==> config.mk <==
export PLATFORM = ihp-sg13g2
export DESIGN_NAME = serial_word_collector
export DESIGN_NICKNAME = d
export VERILOG_FILES = /design/src/rtl/serial_word_collector_pkg.sv /design/src/rtl/serial_word_collector_sipo_shift_reg.sv /design/src/rtl/serial_word_collector.sv
export SDC_FILE = /design/constraint.sdc
export NUM_CORES = 1
export LEC_CHECK = 0
export BUFFER_PORTS_ARGS = -buffer_cell sg13g2_buf_2
export CAP_MARGIN = 20
export CORE_AREA = 22 22 85 88
export DETAILED_ROUTE_END_ITERATION = 10
export DIE_AREA = 0 0 107 110
export PLACE_DENSITY = 0.72
export SYNTH_ARGS = -nofsm -noshare
export SYNTH_HDL_FRONTEND = slang
export SYNTH_SLANG_ARGS = --single-unit
==> constraint.sdc <==
create_clock -name CLK -period 1.7 [get_ports CLK]
set_clock_uncertainty 0.15 [all_clocks]
set_input_delay 0.51 -clock CLK [delete_from_list [all_inputs] [get_ports CLK]]
set_output_delay 0.51 -clock CLK [all_outputs]
set_load 0.005 [all_outputs]
==> src/rtl/serial_word_collector_pkg.sv <==
// Shared definitions for the serial word collector and its shift-register
// slice: FSM state encoding, default word length, counter sizing.
package serial_word_collector_pkg;

    // Default word length, shared with the transmitting accumulator_shift_reg.
    localparam int DEFAULT_WIDTH = 8;

    typedef enum logic {
        IDLE  = 1'b0,
        SHIFT = 1'b1
    } state_t;

    // Bit counter must hold values 0..width inclusive.
    function automatic int count_width(input int width);
        return $clog2(width + 1);
    endfunction

endpackage

==> src/rtl/serial_word_collector_sipo_shift_reg.sv <==
// Serial-in/parallel-out shift register with bit counter. The completing bit
// is merged combinationally into word so the full frame is visible on the
// same edge that done is high.
module sipo_shift_reg
    import serial_word_collector_pkg::*;
#(
    parameter int WIDTH     = DEFAULT_WIDTH,
    parameter bit LSB_FIRST = 1'b1
) (
    input  logic             clk,
    input  logic             rst,
    input  logic             restart,
    input  logic             capture,
    input  logic             si,
    output logic [WIDTH-1:0] word,
    output logic             done
);

    localparam int CW = count_width(WIDTH);
    localparam logic [CW-1:0] LAST = CW'(WIDTH - 1);

    logic [WIDTH-1:0] sr;
    logic [WIDTH-1:0] base_sr;
    logic [WIDTH-1:0] next_sr;
    logic [CW-1:0]    cnt;
    logic [CW-1:0]    base_cnt;

    // Restart discards the partial frame before the current bit is merged.
    always_comb begin
        // NOTE: every always_comb output gets a value on every path, else a latch is inferred.
        base_sr  = sr;
        base_cnt = cnt;
        if (restart) begin
            base_sr  = '0;
            base_cnt = '0;
        end
    end

    generate
        if (LSB_FIRST) begin : g_lsb
            assign next_sr = {si, base_sr[WIDTH-1:1]};
        end else begin : g_msb
            assign next_sr = {base_sr[WIDTH-2:0], si};
        end
    endgenerate

    assign done = capture && (base_cnt == LAST);
    assign word = next_sr;

    // Shift in one bit per qualified strobe; count wraps to zero on completion.
    always_ff @(posedge clk or posedge rst) begin
        // NOTE: sequential state uses <= so every flop samples pre-edge values.
        if (rst) begin
            sr  <= '0;
            cnt <= '0;
        end else if (capture) begin
            sr  <= next_sr;
            cnt <= done ? '0 : base_cnt + 1'b1;
        end else if (restart) begin
            sr  <= '0;
            cnt <= '0;
        end
    end

endmodule

==> src/rtl/serial_word_collector.sv <==
// Serial receiver: frames WIDTH strobed bits into a word, hands it to a
// holding register with a valid/ack handshake, and flags dropped words.
module serial_word_collector
    import serial_word_collector_pkg::*;
#(
    parameter int WIDTH     = DEFAULT_WIDTH,
    parameter bit LSB_FIRST = 1'b1
) (
    input  logic             CLK,
    input  logic             RST,
    input  logic             Start,
    input  logic             Si,
    input  logic             SiE,
    input  logic             Pack,
    output logic [WIDTH-1:0] Pout,
    output logic             Pvalid,
    output logic             Busy,
    output logic             Overrun
);

    state_t           state;
    logic             capture;
    logic             done;
    logic [WIDTH-1:0] word;

    // A bit is taken in SHIFT, or in the very cycle a frame starts.
    assign capture = SiE && ((state == SHIFT) || Start);

    sipo_shift_reg #(
        .WIDTH     (WIDTH),
        .LSB_FIRST (LSB_FIRST)
    ) u_sipo (
        .clk     (CLK),
        .rst     (RST),
        .restart (Start),
        .capture (capture),
        .si      (Si),
        .word    (word),
        .done    (done)
    );

    // Frame FSM; Busy is registered alongside the state it mirrors.
    always_ff @(posedge CLK or posedge RST) begin
        if (RST) begin
            state <= IDLE;
            Busy  <= 1'b0;
        end else begin
            case (state)
                IDLE: begin
                    if (Start) begin
                        state <= SHIFT;
                        Busy  <= 1'b1;
                    end
                end
                SHIFT: begin
                    if (done) begin
                        state <= IDLE;
                        Busy  <= 1'b0;
                    end
                end
                default: begin
                    state <= IDLE;
                    Busy  <= 1'b0;
                end
            endcase
        end
    end

    // Holding register: accept a finished word unless the previous one is
    // still unacknowledged, in which case the new one is dropped and flagged.
    always_ff @(posedge CLK or posedge RST) begin
        if (RST) begin
            Pout    <= '0;
            Pvalid  <= 1'b0;
            Overrun <= 1'b0;
        end else if (done) begin
            if (!Pvalid || Pack) begin
                Pout   <= word;
                Pvalid <= 1'b1;
            end else begin
                Overrun <= 1'b1;
            end
        end else if (Pack && Pvalid) begin
            Pvalid <= 1'b0;
        end
    end

endmodule

==> ihp-sg13g2_excerpts/config.mk <==
# From ihp-sg13g2/config.mk (excerpt)
# The design's config.mk overrides what is set with ?=.
export DONT_USE_CELLS += \
sg13g2_lgcp_1 \
sg13g2_sighold \
sg13g2_slgcp_1 \
sg13g2_dfrbp_2
export MIN_ROUTING_LAYER    ?= Metal2
export MAX_ROUTING_LAYER    ?= Metal5
==> ihp-sg13g2_excerpts/tech.lef <==
# From ihp-sg13g2/lef/sg13g2_tech.lef (excerpt)
LAYER Metal1
  TYPE ROUTING ;
  DIRECTION HORIZONTAL ;
  PITCH 0.42 ;
  WIDTH 0.16 ;
END Metal1
LAYER Metal2
  TYPE ROUTING ;
  DIRECTION VERTICAL ;
  PITCH 0.48 ;
  WIDTH 0.20 ;
END Metal2
LAYER Metal3
  TYPE ROUTING ;
  DIRECTION HORIZONTAL ;
  PITCH 0.42 ;
  WIDTH 0.20 ;
END Metal3
LAYER Metal4
  TYPE ROUTING ;
  DIRECTION VERTICAL ;
  PITCH 0.48 ;
  WIDTH 0.20 ;
END Metal4
LAYER Metal5
  TYPE ROUTING ;
  DIRECTION HORIZONTAL ;
  PITCH 0.42 ;
  WIDTH 0.20 ;
END Metal5
# From ihp-sg13g2/lef/sg13g2_stdcell.lef (excerpt)
SITE CoreSite
  CLASS CORE ;
  SIZE 0.48 BY 3.78 ;
END CoreSite
==> ihp-sg13g2_excerpts/setRC.tcl <==
# From ihp-sg13g2/setRC.tcl (excerpt)
# Resistance in kohm and capacitance in pF, per um of wire. Final timing uses extracted values instead.
set_layer_rc -layer Metal2 -resistance 2.53519E-03 -capacitance 1.69121E-04
set_layer_rc -layer Metal3 -resistance 1.54329E-03 -capacitance 1.82832E-04
set_layer_rc -layer Metal4 -resistance 6.31424E-04 -capacitance 1.66454E-04
set_layer_rc -layer Metal5 -resistance 6.84051E-04 -capacitance 8.57431E-05
set_wire_rc -signal -resistance 2.07259E-03 -capacitance 1.73072E-04
set_wire_rc -clock -resistance 2.48603E-03 -capacitance 1.44812E-04
==> ihp-sg13g2_excerpts/cells.lib <==
/* An excerpt, not the whole library; the values are those that the flow read. It holds, for a
   selection of cell families, the type with the most instances after synthesis of the first run. It
   also covers part of the worst setup path after layout of the first run. Some of that path's arcs
   have their delay table, with only the index points near the path's slews and loads. Where several
   tables fit an arc's edges, the slowest sets its delay; tables that set no delay on this path are
   left out. Other cells, attributes and tables are omitted. */
/* ihp-sg13g2/lib/sg13g2_stdcell_typ_1p20V_25C.lib */
library (sg13g2_stdcell_typ_1p20V_25C) {
  delay_model : table_lookup;
  capacitive_load_unit (1,pf);
  leakage_power_unit : "1pW";
  time_unit : "1ns";
  voltage_unit : "1V";
  input_threshold_pct_fall : 50;
  input_threshold_pct_rise : 50;
  nom_temperature : 25;
  nom_voltage : 1.2;
  output_threshold_pct_fall : 50;
  output_threshold_pct_rise : 50;
  slew_lower_threshold_pct_fall : 20;
  slew_lower_threshold_pct_rise : 20;
  slew_upper_threshold_pct_fall : 80;
  slew_upper_threshold_pct_rise : 80;
  operating_conditions (sg13g2_stdcell_typ_1p20V_25C) {
    process : 1;
    temperature : 25;
    voltage : 1.2;
  }
  lu_table_template (TIMING_DELAY_7x7ds1) {
    variable_1 : input_net_transition;
    variable_2 : total_output_net_capacitance;
  }
  cell (sg13g2_and4_2) {
    area : 16.3296;
    pin (X) {
      direction : "output";
      function : "(A*B*C*D)";
      max_capacitance : 0.6;
      timing () {
        related_pin : "B";
        timing_sense : positive_unate;
        timing_type : combinational;
        cell_rise (TIMING_DELAY_7x7ds1) {
          index_1 ("0.0186, 0.0966");
          index_2 ("0.001, 0.0468");
          values ( \
            "0.155848, 0.25536", \
            "0.186775, 0.286222" \
          );
        }
      }
    }
    pin (A) {
      direction : "input";
      capacitance : 0.00237367;
    }
    pin (B) {
      direction : "input";
      capacitance : 0.00249258;
    }
    pin (C) {
      direction : "input";
      capacitance : 0.00249039;
    }
    pin (D) {
      direction : "input";
      capacitance : 0.0024971;
    }
  }
  cell (sg13g2_buf_1) {
    area : 7.2576;
    pin (X) {
      direction : "output";
      function : "A";
      max_capacitance : 0.3;
      timing () {
        related_pin : "A";
        timing_sense : positive_unate;
        timing_type : combinational;
        cell_fall (TIMING_DELAY_7x7ds1) {
          index_1 ("0.0186, 0.0966");
          index_2 ("0.039, 0.0648");
          values ( \
            "0.142774, 0.200168", \
            "0.177085, 0.234525" \
          );
        }
      }
    }
    pin (A) {
      direction : "input";
      capacitance : 0.00226339;
    }
  }
  cell (sg13g2_buf_2) {
    area : 9.072;
    pin (X) {
      direction : "output";
      function : "A";
      max_capacitance : 0.6;
      timing () {
        related_pin : "A";
        timing_sense : positive_unate;
        timing_type : combinational;
        cell_rise (TIMING_DELAY_7x7ds1) {
          index_1 ("0.0186, 0.0966");
          index_2 ("0.001, 0.0468");
          values ( \
            "0.0560683, 0.126202", \
            "0.0935084, 0.164723" \
          );
        }
      }
    }
    pin (A) {
      direction : "input";
      capacitance : 0.00261926;
    }
  }
  cell (sg13g2_dfrbpq_1) {
    area : 48.9888;
    cell_leakage_power : 510.516;
    pin (Q) {
      direction : "output";
      function : "IQ";
      max_capacitance : 0.3;
    }
    pin (CLK) {
      direction : "input";
      capacitance : 0.00276968;
    }
    pin (D) {
      direction : "input";
      capacitance : 0.00141962;
    }
    pin (RESET_B) {
      direction : "input";
      capacitance : 0.00508666;
    }
    ff (IQ,IQN) {
      clear : "RESET_B'";
      clocked_on : "CLK";
      next_state : "D";
    }
  }
  cell (sg13g2_mux2_1) {
    area : 18.144;
    cell_leakage_power : 246.339;
    pin (X) {
      direction : "output";
      function : "(!S*A0)+(S*A1)";
      max_capacitance : 0.3;
      timing () {
        related_pin : "S";
        timing_sense : negative_unate;
        timing_type : combinational;
        when : "(A0 * !A1)";
        cell_rise (TIMING_DELAY_7x7ds1) {
          index_1 ("0.0966, 0.174");
          index_2 ("0.001, 0.0234, 0.039");
          values ( \
            "0.148863, 0.218209, 0.261906", \
            "0.169573, 0.238893, 0.282511" \
          );
        }
      }
    }
    pin (A0) {
      direction : "input";
      capacitance : 0.00278055;
    }
    pin (A1) {
      direction : "input";
      capacitance : 0.00288461;
    }
    pin (S) {
      direction : "input";
      capacitance : 0.00505031;
    }
  }
  cell (sg13g2_nand4_1) {
    area : 10.8864;
    pin (Y) {
      direction : "output";
      function : "!(A*B*C*D)";
      max_capacitance : 0.3;
      timing () {
        related_pin : "C";
        timing_sense : negative_unate;
        timing_type : combinational;
        cell_fall (TIMING_DELAY_7x7ds1) {
          index_1 ("0.0186, 0.0966");
          index_2 ("0.001, 0.0234");
          values ( \
            "0.0791897, 0.257114", \
            "0.10484, 0.287102" \
          );
        }
      }
    }
    pin (A) {
      direction : "input";
      capacitance : 0.00287103;
    }
    pin (B) {
      direction : "input";
      capacitance : 0.00301034;
    }
    pin (C) {
      direction : "input";
      capacitance : 0.00302907;
    }
    pin (D) {
      direction : "input";
      capacitance : 0.00299934;
    }
  }
  cell (sg13g2_nor2b_1) {
    area : 9.072;
    cell_leakage_power : 130.258;
    pin (Y) {
      direction : "output";
      function : "!(A+!B_N)";
      max_capacitance : 0.3;
    }
    pin (A) {
      direction : "input";
      capacitance : 0.00292348;
    }
    pin (B_N) {
      direction : "input";
      capacitance : 0.00226593;
    }
  }
}
Word-level counts from Yosys, hierarchy flattened
Index checks and enable logic that the tools add are counted.
{"block": "word_totals", "regBits": 23, "input_bits": 6, "out_inout_bits": 11, "word_cells": 39}
{"block": "op_classes", "addsub": 1, "eq_ne": 4, "n_mux": 14, "n_bitwise": 2, "reduce_logical": 11}
{"op": "$mux 8", "n": 2}
{"op": "$mux 4", "n": 3}
{"op": "$reduce_and 2->1", "n": 4}
{"op": "$mux 1", "n": 7}
{"op": "$add 4x1->4 const B", "n": 1}
{"op": "$eq 4x3->1 const B", "n": 1}
{"op": "$ne 2x2->1 const B", "n": 2}
{"op": "$pmux 1 s2", "n": 2}
{"op": "$logic_and 1x1->1", "n": 3}
{"op": "$logic_or 1x1->1", "n": 2}
{"op": "$ne 2x1->1 const B", "n": 1}
{"op": "$not 1->1", "n": 2}
{"op": "$reduce_bool 2->1", "n": 1}
{"op": "$logic_not 1->1", "n": 1}

Depth between registers and ports, before layout
Gate-level depths: netlist of the first run.
{"block": "logic_depth", "depth_word": 5, "depth_mapped": 4, "ltp_nobuf": 3}

Hierarchy
Synthesis of the first run repeated with hierarchy kept, for this count alone.
{"block": "hier_totals", "hier_cells": 88, "area_unflattened_um2": 1814.4}
{"mod": "sipo_shift_reg", "instances": 1, "cells_each": 54, "area_each_um2": 967.1}
{"mod": "serial_word_collector", "instances": 1, "cells_each": 34, "area_each_um2": 847.3}

Least setup slack after synthesis of the first run
OpenSTA, ideal clock, no wires.
{"block": "synth_path", "path_kind": "input to register", "start": "in Start", "end": "reg u_sipo.sr[2]", "arrival_ns": 1.060, "required_time_ns": 1.428, "path_slack_ns": 0.368, "path_stages": 4, "n_path_buf": 1, "cell_sequence": "o21ai_1 buf_8 mux2_1 nor2b_1"}
{"block": "synth_via", "elab_chain_len": 3}
{"item": "from (decl)", "line_no": "serial_word_collector.sv:11", "rtl": "input logic Start,"}
{"item": "$logic_or 1x1->1", "line_no": "serial_word_collector.sv:27", "rtl": "assign capture = SiE && ((state == SHIFT) || Start);"}
{"item": "$logic_and 1x1->1", "line_no": "serial_word_collector.sv:27"}
{"item": "$mux 8 *", "line_no": "serial_word_collector_sipo_shift_reg.sv:56", "rtl": "end else if (capture) begin"}
{"item": "to (signal assigned)", "line_no": "serial_word_collector_sipo_shift_reg.sv:57", "rtl": "sr <= next_sr;"}
{"item": "to (decl)", "line_no": "serial_word_collector_sipo_shift_reg.sv:22", "rtl": "logic [WIDTH-1:0] sr;"}
Mark *: on every way between the ends. The rest lies on a longest branch, timed or not. The select of a mux whose other input is x is not followed.
A chain may end at the register's enable or synchronous reset.

Worst setup path in the final report of the first run
{"block": "layout_path", "start": "in SiE", "end": "reg Pout[0]"}
{"block": "layout_via", "elab_chain_len": 3}
{"item": "from (decl)", "line_no": "serial_word_collector.sv:13", "rtl": "input logic SiE,"}
{"item": "$logic_and 1x1->1", "line_no": "serial_word_collector.sv:27"}
{"item": "$logic_and 1x1->1", "line_no": "serial_word_collector_sipo_shift_reg.sv:47", "rtl": "assign done = capture && (base_cnt == LAST);"}
{"item": "$reduce_and 2->1 (no line)"}
{"item": "to (signal assigned)", "line_no": "serial_word_collector.sv:78", "rtl": "Pout <= word;"}
{"item": "to (decl)", "line_no": "serial_word_collector.sv:15", "rtl": "output logic [WIDTH-1:0] Pout,"}
Every way passes these cells.

Cells and area after synthesis of the first run, for the excerpt's cell types
{"lib_cell": "dfrbpq_1", "n": 23, "area_um2": 1126.7}
{"lib_cell": "mux2_1", "n": 15, "area_um2": 272.2}
{"lib_cell": "nor2b_1", "n": 7, "area_um2": 63.5}
{"lib_cell": "and4_2", "n": 1, "area_um2": 16.3}
{"lib_cell": "nand4_1", "n": 1, "area_um2": 10.9}
{"lib_cell": "buf_1", "n": 1, "area_um2": 7.3}
{"lib_cell": "other types (15)", "n": 27, "area_um2": 272.2}
{"lib_cell": "all cells", "n": 75, "area_um2": 1769.0}

Worst setup path after layout of the first run, arc by arc
Loads are pin plus wire capacitance. Wire resistance can move a delay away from a plain table lookup.
{"block": "layout_path_start", "path_kind": "input to register", "port_arrival_ns": 0.5100}
{"lib_cell": "buf_2", "pins": "A -> X", "edges": "rise -> rise", "wire_delay_in_ns": 0.0000, "input_transition_ns": 0.0001, "fanout": 2, "output_load_pF": 0.0075, "arc_delay_ns": 0.0571}
{"lib_cell": "and4_2", "pins": "B -> X", "edges": "rise -> rise", "wire_delay_in_ns": 0.0000, "input_transition_ns": 0.0260, "fanout": 4, "output_load_pF": 0.0162, "arc_delay_ns": 0.1917}
{"lib_cell": "nand4_1", "pins": "C -> Y", "edges": "rise -> fall", "wire_delay_in_ns": 0.0001, "input_transition_ns": 0.0655, "fanout": 1, "output_load_pF": 0.0027, "arc_delay_ns": 0.1086}
{"lib_cell": "buf_1", "pins": "A -> X", "edges": "fall -> fall", "wire_delay_in_ns": 0.0000, "input_transition_ns": 0.0827, "fanout": 8, "output_load_pF": 0.0531, "arc_delay_ns": 0.2015}
{"lib_cell": "mux2_1", "pins": "S -> X", "edges": "fall -> rise", "wire_delay_in_ns": 0.0008, "input_transition_ns": 0.1686, "fanout": 1, "output_load_pF": 0.0041, "arc_delay_ns": 0.1777}
{"block": "layout_capture", "arrival_ns": 1.2476, "required_time_ns": 1.6318, "path_slack_ns": 0.3843}

==> run_results.csv, run 1 <==
group,metric,value,unit
status,status,"finished clean",
worst_setup_path,timing.critical_path.cells,"buf_2 -> and4_2 -> nand4_1 -> buf_1 -> mux2_1",
clocking,insertion_delay,0.20,ns
synth,syn_nets,81,
synth,synthesis.instances,75,
power_and_ir_drop,largest_vdd_supply_drop,3.51,mV
synth,yosys.area.top_type,"sg13g2_dfrbpq_1",
placed_design,number_of_cells_after_detailed_placement,96,
sta,fin_tns_setup,0,ns
worst_setup_path,cp.required,1.63,ns
worst_setup_path,path_class,"input port to register",
worst_setup_path,critical-path-max-stage-delay,0.20,ns
global_route,initial_antenna_violation_count,0,
floorplan,core,4040,um2
sta,worstMarginPinSlew,0.224,ns
sta,clock.fmax,760,MHz
placed_design,place_area,1930,um2
floorplan,placement_rows,17,
clocking,cts_setup_buffers,0,
layout,final_cell_area,1980,um2
power_and_ir_drop,leakagePower,139,nW
floorplan,die_h,110,um
worst_setup_path,arrival,1.25,ns
placed_design,dpl_worst_slack,0.175,ns
routing,metal4RoutedLength,3,um
run,cap_viol_max_count,0,
clocking,clock_tree.root_cell,"sg13g2_buf_2",
placed_design,place.gp.congestion,0.475,
layout,final_net_count,109,
routing,drt-pass1-iter-count,4,
routing,drt_wl_total,2630,um
sta,setup_repair_after_global_routing_missed_its_margin,"no",
clocking,cts_resized,0,
global_route,largest_net_degree_at_the_start_of_global_routing,9,
synth,post_synth_num_cell_types,21,
synth,ys_ff_latch,23,
worst_setup_path,worst_setup_sp_type,"input port",
synth,synth.yosys.warnings,1,
worst_hold_path,hold_path.class,"register to register",
routing,drc,0,
layout,final.fill_count,229,
sta,total_of_endpoints_with_negative_setup_slack_in_the_final_report,0,
synth,synth_top_cells_by_area,"sg13g2_dfrbpq_1, sg13g2_mux2_1, sg13g2_nor2b_1",
global_route,grt_pass1_vias,655,
synth,avgSynthCellArea,23.6,um2
clocking,clock_tree.buffer_depth,2,
routing,antenna_left,0,
clocking,cts_max_level,2,
routing,detail_route.wl_per_cell,25.8,um
sta,worst_slack,0.384,ns
clocking,cts_made_buffers,5,
sta,fin_crit_sh,0.774,
floorplan,design.die.area,11800,um2
placed_design,port_buffers,16,
global_route,globalRouteTotalUtil,0.0348,
power_and_ir_drop,power_per_unit_of_standard_cell_area,482,nW/um2
routing,route.vias.total,597,
floorplan,well_tap_count,0,
routing,routed_via_density,5.85,
sta,period_minus_slack,1.32,ns
floorplan,num_io_pins,17,
global_route,first_pass_grt_wire_length,4290,um
layout,synthToLayoutAreaGrowth,11.8,%
clocking,postCtsHoldBufs,0,
synth,synth_seq_area_share,0.637,
synth,netlist_area,1770,um2
routing,drt-metal2-wl,1570,um
worst_setup_path,path_max_fanout,8,
clocking,clock_tree_from_tritoncts,"done",
sta,fanout_violations,0,
sta,final.hold.worst_slack,0.156,ns
synth,synth_top_cell_area_share,0.637,
placed_design,place_hpwl,2050,um
worst_setup_path,timing.critical_path.slowest_stage_cell,"sg13g2_buf_1",
layout,non_filler_instances,102,
clocking,clock_sink_count,23,
power_and_ir_drop,power.total,953,uW
routing,route.top_layer_used,"Metal4",
routing,dr.first_iter.drc_count,36,
layout,finish.utilization,0.489,
sta,final_hold_viol_count,0,
layout,drive_above_1_share,0.225,
global_route,grt_overflow_total,0,
routing,metal3_length,1060,um
floorplan,floorplan.initialDensity,0.438,
layout,n_antenna_cell,0,
clocking,clkSlewWorstSetupHoldPaths,0.06,ns
worst_setup_path,cp-end-kind,"register",
sta,finalMaxSlewViolations,0,
sta,max_slew_margin,0.911,
floorplan,die_w,107,um
## Yosys cell counts, drive strengths merged
| library cell | number |
|---|---|
| a21oi | 3 |
| o21ai | 4 |
| buf | 3 |
| inv | 3 |
| nand3b | 1 |
| and4 | 1 |
| nand4 | 1 |
| xnor2 | 1 |
| mux2 | 15 |
| or3 | 2 |
| nor2b | 7 |
| dfrbpq | 23 |
| a21o | 2 |
| nor2 | 2 |
| nand2 | 2 |
| nand3 | 1 |
| and2 | 1 |
| nand2b | 3 |
## sequential cells by signal, summed over array words and instances, names as in the netlist
name        count
Pout            8
u_sipo.sr       7
state           1
u_sipo.cnt      4
Busy            1
Overrun         1
Pvalid          1
## worst paths after layout
kind                                    startpoint                      to  slack (ns)  cells past startpoint
min in group asynchronous                      RST  u_sipo.sr[2]$_DFF_PP0_        0.41                      2
hold reg to reg                Overrun$_DFFE_PP0P_     Overrun$_DFFE_PP0P_        0.16                      2
setup reg to reg           u_sipo.cnt[1]$_DFF_PP0_     Pout[0]$_DFFE_PP0P_        0.50                      4
max in group asynchronous                      RST     Overrun$_DFFE_PP0P_        0.71                      3
hold / removal                 Overrun$_DFFE_PP0P_     Overrun$_DFFE_PP0P_        0.16                      2
setup / recovery                               SiE     Pout[0]$_DFFE_PP0P_        0.38                      5
## layer usage
metal   vias up  global-route usage
Metal5        -                   0
Metal4        0                   0
Metal1      328                   -
Metal3        2              0.0497
Metal2      267              0.0944
## worst max-delay path, delay by kind of cell
family | cells | cell delay [ns]
multiplexers | 1 | 0.18
buffers and inverters | 2 | 0.26
AND/OR/NAND/NOR | 2 | 0.30
## logic make-up (layout without fill, tap and decap cells)
family / Yosys count / count (layout) / synth area share
multiplexers: 15 / 15 / 0.154
flip-flops: 23 / 23 / 0.637
XOR/XNOR: 1 / 1 / 0.00821
AO/OA/AOI/OAI: 9 / 9 / 0.0503
buffers and inverters: 6 / 33 / 0.0349
AND/OR/NAND/NOR: 21 / 21 / 0.116
## layout by cell type, fill, tap and decap left out
cell	netlist	final
sg13g2_and2_1	1	1
sg13g2_buf_1	1	8
sg13g2_xnor2_1	1	1
sg13g2_nand3b_1	1	1
sg13g2_inv_1	3	4
sg13g2_nand4_1	1	1
sg13g2_nand2_1	2	2
sg13g2_or3_1	1	1
sg13g2_buf_2	0	21
sg13g2_a21oi_1	3	3
sg13g2_a21o_1	2	2
sg13g2_or3_2	1	1
sg13g2_nand2b_1	3	3
sg13g2_dfrbpq_1	23	23
sg13g2_nand3_1	1	1
sg13g2_mux2_1	15	15
sg13g2_and4_2	1	1
sg13g2_nor2_1	2	2
sg13g2_nor2b_1	7	7
sg13g2_o21ai_1	4	4
## power by group
| group | switching [mW] | internal (mW) |
|---|---|---|
| Combinational | 0.0222 | 0.0222 |
| Sequential | 0.00665 | 0.731 |
| Clock | 0.110 | 0.0607 |
| Total | 0.139 | 0.814 |
## cell type report
cell class / count / area, um2 / share of cell area
Inverter: 3 / 16.3 / 0.00826
Sequential cell: 23 / 1130 / 0.570
Clock inverter: 1 / 5.44 / 0.00275
Multi-Input combinational cell: 46 / 581 / 0.294
Timing Repair Buffer: 24 / 203 / 0.103
Clock buffer: 5 / 45.4 / 0.0229
(Power assumes the default switching activity.)
==> inputs of run 2 (changes only) <==
==> constraint.sdc (replaced) <==
create_clock -name CLK -period 1.3 [get_ports CLK]
set_clock_uncertainty 0.15 [all_clocks]
set_input_delay 0.39 -clock CLK [delete_from_list [all_inputs] [get_ports CLK]]
set_output_delay 0.39 -clock CLK [all_outputs]
set_load 0.005 [all_outputs]
==> run 2 against run 1 <==
Net effect:
- sequential share of layout area shrank 0.87 points
- largest cell class unchanged
- die area unchanged
- final cell count up 0.98%
- critical path type is now register to register
- worst setup slack worse by 0.19 ns
==> run_results.csv, run 2 (synthesized netlist as in run 1, its figures left out) <==
group,metric,value,unit
routing,drc,0,
layout,synthToLayoutAreaGrowth,13.5,%
layout,largest_registers,"Pout x8, u_sipo.sr x7, u_sipo.cnt x4",
worst_setup_path,critical-path-max-stage-delay,0.24,ns
sta,fin_crit_sh,0.854,
floorplan,core,4040,um2
power_and_ir_drop,power.share.combinational,0.050,
worst_setup_path,cp.required,1.23,ns
clocking,postCtsHoldBufs,0,
power_and_ir_drop,power_report.internal_total,1.07,mW
power_and_ir_drop,power.total,1.25,mW
floorplan,die_h,110,um
routing,routed_via_density,5.91,
power_and_ir_drop,p_switching,184,uW
sta,total_of_endpoints_with_negative_setup_slack_in_the_final_report,0,
worst_setup_path,cp-endpoint,"Pout[6]$_DFFE_PP0P_",
placed_design,place.gp.congestion,0.475,
sta,clock.fmax,901,MHz
worst_setup_path,timing.critical_path.slowest_stage_cell,"sg13g2_dfrbpq_1",
routing,detail_route.wl_per_cell,26.0,um
global_route,largest_net_degree_at_the_start_of_global_routing,9,
sta,period_minus_slack,1.11,ns
routing,route.vias.total,609,
worst_setup_path,cp-end-kind,"register",
sta,fin_tns_setup,0,ns
layout,non_filler_instances,103,
layout,regMostFlops,"Pout",
global_route,grt_pass1_vias,657,
routing,drt_wl_total,2670,um
placed_design,port_buffers,16,
floorplan,die_w,107,um
status,status,"finished clean",
sta,worstMarginPinSlew,0.233,ns
clocking,clock_tree.buffer_depth,2,
worst_setup_path,path_class,"register to register",
floorplan,well_tap_count,0,
routing,antenna_left,0,
clocking,clock_tree.root_cell,"sg13g2_buf_2",
power_and_ir_drop,clockPowerShare,0.179,
floorplan,design.die.area,11800,um2
global_route,initial_antenna_violation_count,0,
layout,layout.cells.most_common_list,"sg13g2_dfrbpq_1, sg13g2_buf_2, sg13g2_mux2_1, sg13g2_nor2b_1, sg13g2_buf_1",
worst_setup_path,critical_path.startpoint,"u_sipo.cnt[1]$_DFF_PP0_",
routing,drt-pass1-iter-count,4,
run,cap_viol_max_count,0,
layout,drive_above_1_share,0.243,
floorplan,num_io_pins,17,
power_and_ir_drop,largest_vdd_supply_drop,2.90,mV
worst_setup_path,timing.critical_path.buf_inv,1,
clocking,clock_tree_from_tritoncts,"done",
power_and_ir_drop,p_seq_frac,0.771,
layout,final_cell_area,2010,um2
power_and_ir_drop,power_per_unit_of_standard_cell_area,623,nW/um2
worst_setup_path,reg2reg_depth,4,
clocking,cts_made_buffers,5,
global_route,first_pass_grt_wire_length,4230,um
layout,final.fill_count,232,
layout,n_antenna_cell,0,
worst_setup_path,arrival,1.04,ns
sta,final_hold_viol_count,0,
placed_design,place_area,1960,um2
sta,max_slew_margin,0.907,
worst_setup_path,timing.critical_path.cells,"and4_2 -> nand4_1 -> buf_4 -> mux2_1",
sta,finalMaxSlewViolations,0,
placed_design,place_hpwl,2040,um
clocking,cts_max_level,2,
layout,largest_reg_flops,8,
layout,final_common_cell,"sg13g2_dfrbpq_1",
power_and_ir_drop,leakagePower,137,nW
placed_design,number_of_cells_after_detailed_placement,97,
worst_setup_path,path_max_fanout,8,
global_route,globalRouteTotalUtil,0.0348,
global_route,grt_overflow_total,0,
layout,final_net_count,110,
clocking,cts_setup_buffers,0,
clocking,clkSlewWorstSetupHoldPaths,0.07,ns
power_and_ir_drop,swShare,0.147,
clocking,cts_resized,0,
clocking,clock_sink_count,23,
floorplan,placement_rows,17,
worst_setup_path,r2r_start,"u_sipo.cnt[1]$_DFF_PP0_",
worst_hold_path,hold_path.class,"register to register",
worst_setup_path,regToRegSetupSlack,0.19,ns
sta,fanout_violations,0,
worst_setup_path,worst_setup_sp_type,"register",
floorplan,floorplan.initialDensity,0.438,
clocking,insertion_delay,0.20,ns
worst_setup_path,worstReg2RegEnd,"Pout[6]$_DFFE_PP0P_",
sta,setup_repair_after_global_routing_missed_its_margin,"no",
routing,dr.first_iter.drc_count,23,
worst_setup_path,crit_cells,4,
worst_setup_path,critPathTopFamily,"simple AND/OR/NAND/NOR gates",
[run 2: cell count changes in the layout (fill, tap and decap cells not counted)]
cell          change
sg13g2_buf_4      +1
sg13g2_buf_1      -1
sg13g2_buf_8      +1
[run 2: power groups by stage]
stage | sequential [mW] | clock [mW] | combinational, mW
global route | 0.963 | 0.256 | 0.0675
CTS | 0.964 | 0.234 | 0.0623
global placement | 0.983 | 0 | 0.0593
detailed placement | 0.983 | 0 | 0.0620
floorplan | 0.980 | 0 | 0.0424
finish | 0.965 | 0.224 | 0.0623
[run 2: worst min-delay path by stage]
stage | startpoint | end | cells past startpoint
finish | u_sipo.cnt[3]$_DFF_PP0_ | u_sipo.cnt[3]$_DFF_PP0_ | 2
global route | u_sipo.cnt[3]$_DFF_PP0_ | u_sipo.cnt[3]$_DFF_PP0_ | 2
CTS | u_sipo.cnt[3]$_DFF_PP0_ | u_sipo.cnt[3]$_DFF_PP0_ | 2
detailed placement | u_sipo.cnt[3]$_DFF_PP0_ | u_sipo.cnt[3]$_DFF_PP0_ | 2
global placement | Overrun$_DFFE_PP0P_ | Overrun$_DFFE_PP0P_ | 2
floorplan | u_sipo.cnt[3]$_DFF_PP0_ | u_sipo.cnt[3]$_DFF_PP0_ | 2
[run 2: layout make-up]
type / count / area (um2) / area share
Inverter: 3 / 16.3 / 0.00813
Timing Repair Buffer: 25 / 234 / 0.117
Sequential cell: 23 / 1130 / 0.561
Multi-Input combinational cell: 46 / 581 / 0.289
Clock inverter: 1 / 5.44 / 0.00271
Clock buffer: 5 / 45.4 / 0.0226
[run 2: routing by layer]
metal / vias to the layer above / track usage / wire length (um)
Metal3: 2 / 0.0535 / 1170
Metal2: 277 / 0.0895 / 1500
Metal1: 330 / - / -
Metal4: 0 / 0 / 10
Metal5: - / 0 / 0
[run 2: tightest hold or removal path, stage by stage, from the launching register on]
cell             delay, ns
sg13g2_dfrbpq_1       0.21
sg13g2_nand2b_1       0.05
sg13g2_a21oi_1        0.03
[run 2: per-stage QoR]
| stage | worst slack, ns | utilization | hold slack (ns) |
|---|---|---|---|
| detailed placement | 0.00999 | 0.485 | 0.149 |
| global route | 0.137 | 0.497 | 0.187 |
| floorplan | 0.0879 | - | 0.112 |
| finish | 0.190 | 0.497 | 0.170 |
| CTS | 0.199 | 0.497 | 0.169 |
| global placement | 0.0289 | 0.485 | 0.119 |
==> inputs of run 3 (changes only) <==
--- a/config.mk
+++ b/config.mk
@@ -11,6 +11,7 @@
 export DETAILED_ROUTE_END_ITERATION = 10
 export DIE_AREA = 0 0 107 110
 export PLACE_DENSITY = 0.72
+export RECOVER_POWER = 100
 export SYNTH_ARGS = -nofsm -noshare
 export SYNTH_HDL_FRONTEND = slang
 export SYNTH_SLANG_ARGS = --single-unit
==> run 3 against run 2 <==
Net effect:
- final cell count is the same
- fmax is 5.5% lower
- flip-flop and latch count stayed put
- critical endpoint is now u_sipo.sr[4]$_DFF_PP0_
==> run_results.csv, run 3 (synthesized netlist as in run 1, its figures left out) <==
group,metric,value,unit
status,status,"finished clean",
placed_design,place.gp.congestion,0.475,
layout,final_common_cell,"sg13g2_dfrbpq_1",
layout,seq_area,1130,um2
global_route,grt_overflow_total,0,
routing,route.vias.total,614,
power_and_ir_drop,largest_vdd_supply_drop,2.91,mV
floorplan,die_w,107,um
global_route,largest_net_degree_at_the_start_of_global_routing,9,
floorplan,core,4040,um2
layout,drive_above_1_share,0.117,
worst_setup_path,path_class,"input port to register",
global_route,grt_pass1_vias,657,
global_route,globalRouteTotalUtil,0.0348,
floorplan,die_h,110,um
sta,fin_crit_sh,0.904,
clocking,clock_tree.buffer_depth,2,
sta,fanout_violations,0,
clocking,clock_tree_from_tritoncts,"done",
routing,dr.first_iter.drc_count,34,
placed_design,place_hpwl,2040,um
floorplan,placement_rows,17,
layout,finish.utilization,0.488,
sta,worstMarginPinSlew,0.232,ns
clocking,clkSlewWorstSetupHoldPaths,0.07,ns
run,cap_viol_max_count,0,
clocking,cts_made_buffers,5,
worst_hold_path,hold_path.class,"register to register",
clocking,clock_tree.root_cell,"sg13g2_buf_2",
layout,largest_registers,"Pout x8, u_sipo.sr x7, u_sipo.cnt x4",
clocking,postCtsHoldBufs,0,
layout,final_cell_area,1970,um2
clocking,cts_max_level,2,
sta,setup_repair_after_global_routing_missed_its_margin,"no",
clocking,cts_setup_buffers,0,
routing,drt-pass1-iter-count,4,
placed_design,port_buffers,16,
routing,drc,0,
routing,detail_route.wl_per_cell,25.8,um
floorplan,well_tap_count,0,
global_route,first_pass_grt_wire_length,4230,um
global_route,initial_antenna_violation_count,0,
floorplan,design.die.area,11800,um2
power_and_ir_drop,power_per_unit_of_standard_cell_area,634,nW/um2
clocking,clock_sink_count,23,
layout,final_net_count,110,
sta,final_hold_viol_count,0,
layout,regMostFlops,"Pout",
clocking,cts_resized,0,
layout,n_antenna_cell,0,
floorplan,num_io_pins,17,
sta,worst_slack,0.125,ns
sta,finalMaxSlewViolations,0,
sta,clock.fmax,851,MHz
placed_design,dpl_worst_slack,0.00999,ns
clocking,insertion_delay,0.20,ns
layout,synthToLayoutAreaGrowth,11.4,%
layout,layout.cells.most_common_list,"sg13g2_dfrbpq_1, sg13g2_buf_1, sg13g2_mux2_1, sg13g2_buf_2, sg13g2_nor2b_1",
worst_setup_path,arrival,1.10,ns
worst_setup_path,cp.required,1.23,ns
floorplan,floorplan.initialDensity,0.438,
sta,period_minus_slack,1.18,ns
power_and_ir_drop,leakagePower,138,nW
placed_design,place_area,1960,um2
sta,fin_tns_setup,0,ns
routing,antenna_left,0,
worst_hold_path,holdCritStartpoint,"Overrun$_DFFE_PP0P_",
worst_setup_path,critical_path.startpoint,"Start",
layout,largest_reg_flops,8,
worst_setup_path,cp-end-kind,"register",
layout,final.fill_count,234,
power_and_ir_drop,power.total,1.25,mW
layout,multi_input_area,581,um2
routing,routed_via_density,5.96,
routing,drt_wl_total,2660,um
worst_setup_path,r2r_start,"u_sipo.cnt[1]$_DFF_PP0_",
worst_setup_path,worst_setup_sp_type,"input port",
worst_setup_path,path_max_fanout,7,
sta,total_of_endpoints_with_negative_setup_slack_in_the_final_report,0,
sta,max_slew_margin,0.907,
## run 3: cell count changes in the layout (fill, tap and decap cells not counted)
cell and delta:
sg13g2_buf_2 -12, sg13g2_buf_1 +13, sg13g2_buf_8 -1
## run 3: area by class of cell
class / instances / share of cell area
clock buffer: 5 / 0.0230
clock inverter: 1 / 0.00276
inverter: 3 / 0.00829
sequential: 23 / 0.572
timing repair buffer: 25 / 0.0994
multi-input combinational: 46 / 0.295
## run 3: where the power goes
part           total [mW]  internal, mW  switching (mW)
sequential          0.965         0.956         0.00905
clock               0.225        0.0794           0.145
combinational      0.0585        0.0286          0.0299
total                1.25          1.06           0.184
## run 3: layer usage
metal	track usage	vias to the layer above	wire [um]
Metal2	0.0895	282	1490
Metal1	-	330	-
Metal3	0.0535	2	1170
Metal5	0	-	0
Metal4	0	0	3
## run 3: final timing paths
| kind | end | slack (ns) | depth (start not counted) |
|---|---|---|---|
| worst min-delay path | Overrun$_DFFE_PP0P_ | 0.17 | 2 |
| worst max-delay path | u_sipo.sr[4]$_DFF_PP0_ | 0.12 | 5 |
| min in group asynchronous | u_sipo.sr[1]$_DFF_PP0_ | 0.48 | 3 |
| max in group asynchronous | u_sipo.cnt[1]$_DFF_PP0_ | 0.45 | 3 |
| worst max register to register | Pout[6]$_DFFE_PP0P_ | 0.19 | 4 |
| worst min register to register | Overrun$_DFFE_PP0P_ | 0.17 | 2 |
## run 3: stage by stage
step / instances / hold WS (ns)
global route: 103 / 0.187
detailed placement: 97 / 0.149
global placement: 97 / 0.119
floorplan: 75 / 0.112
CTS: 103 / 0.169
finish: 103 / 0.168
## run 3: worst max-delay path: stages
cell and delay [ns]:
sg13g2_buf_1 0.08, sg13g2_o21ai_1 0.13, sg13g2_buf_1 0.22, sg13g2_mux2_1 0.21, sg13g2_nor2b_1 0.07
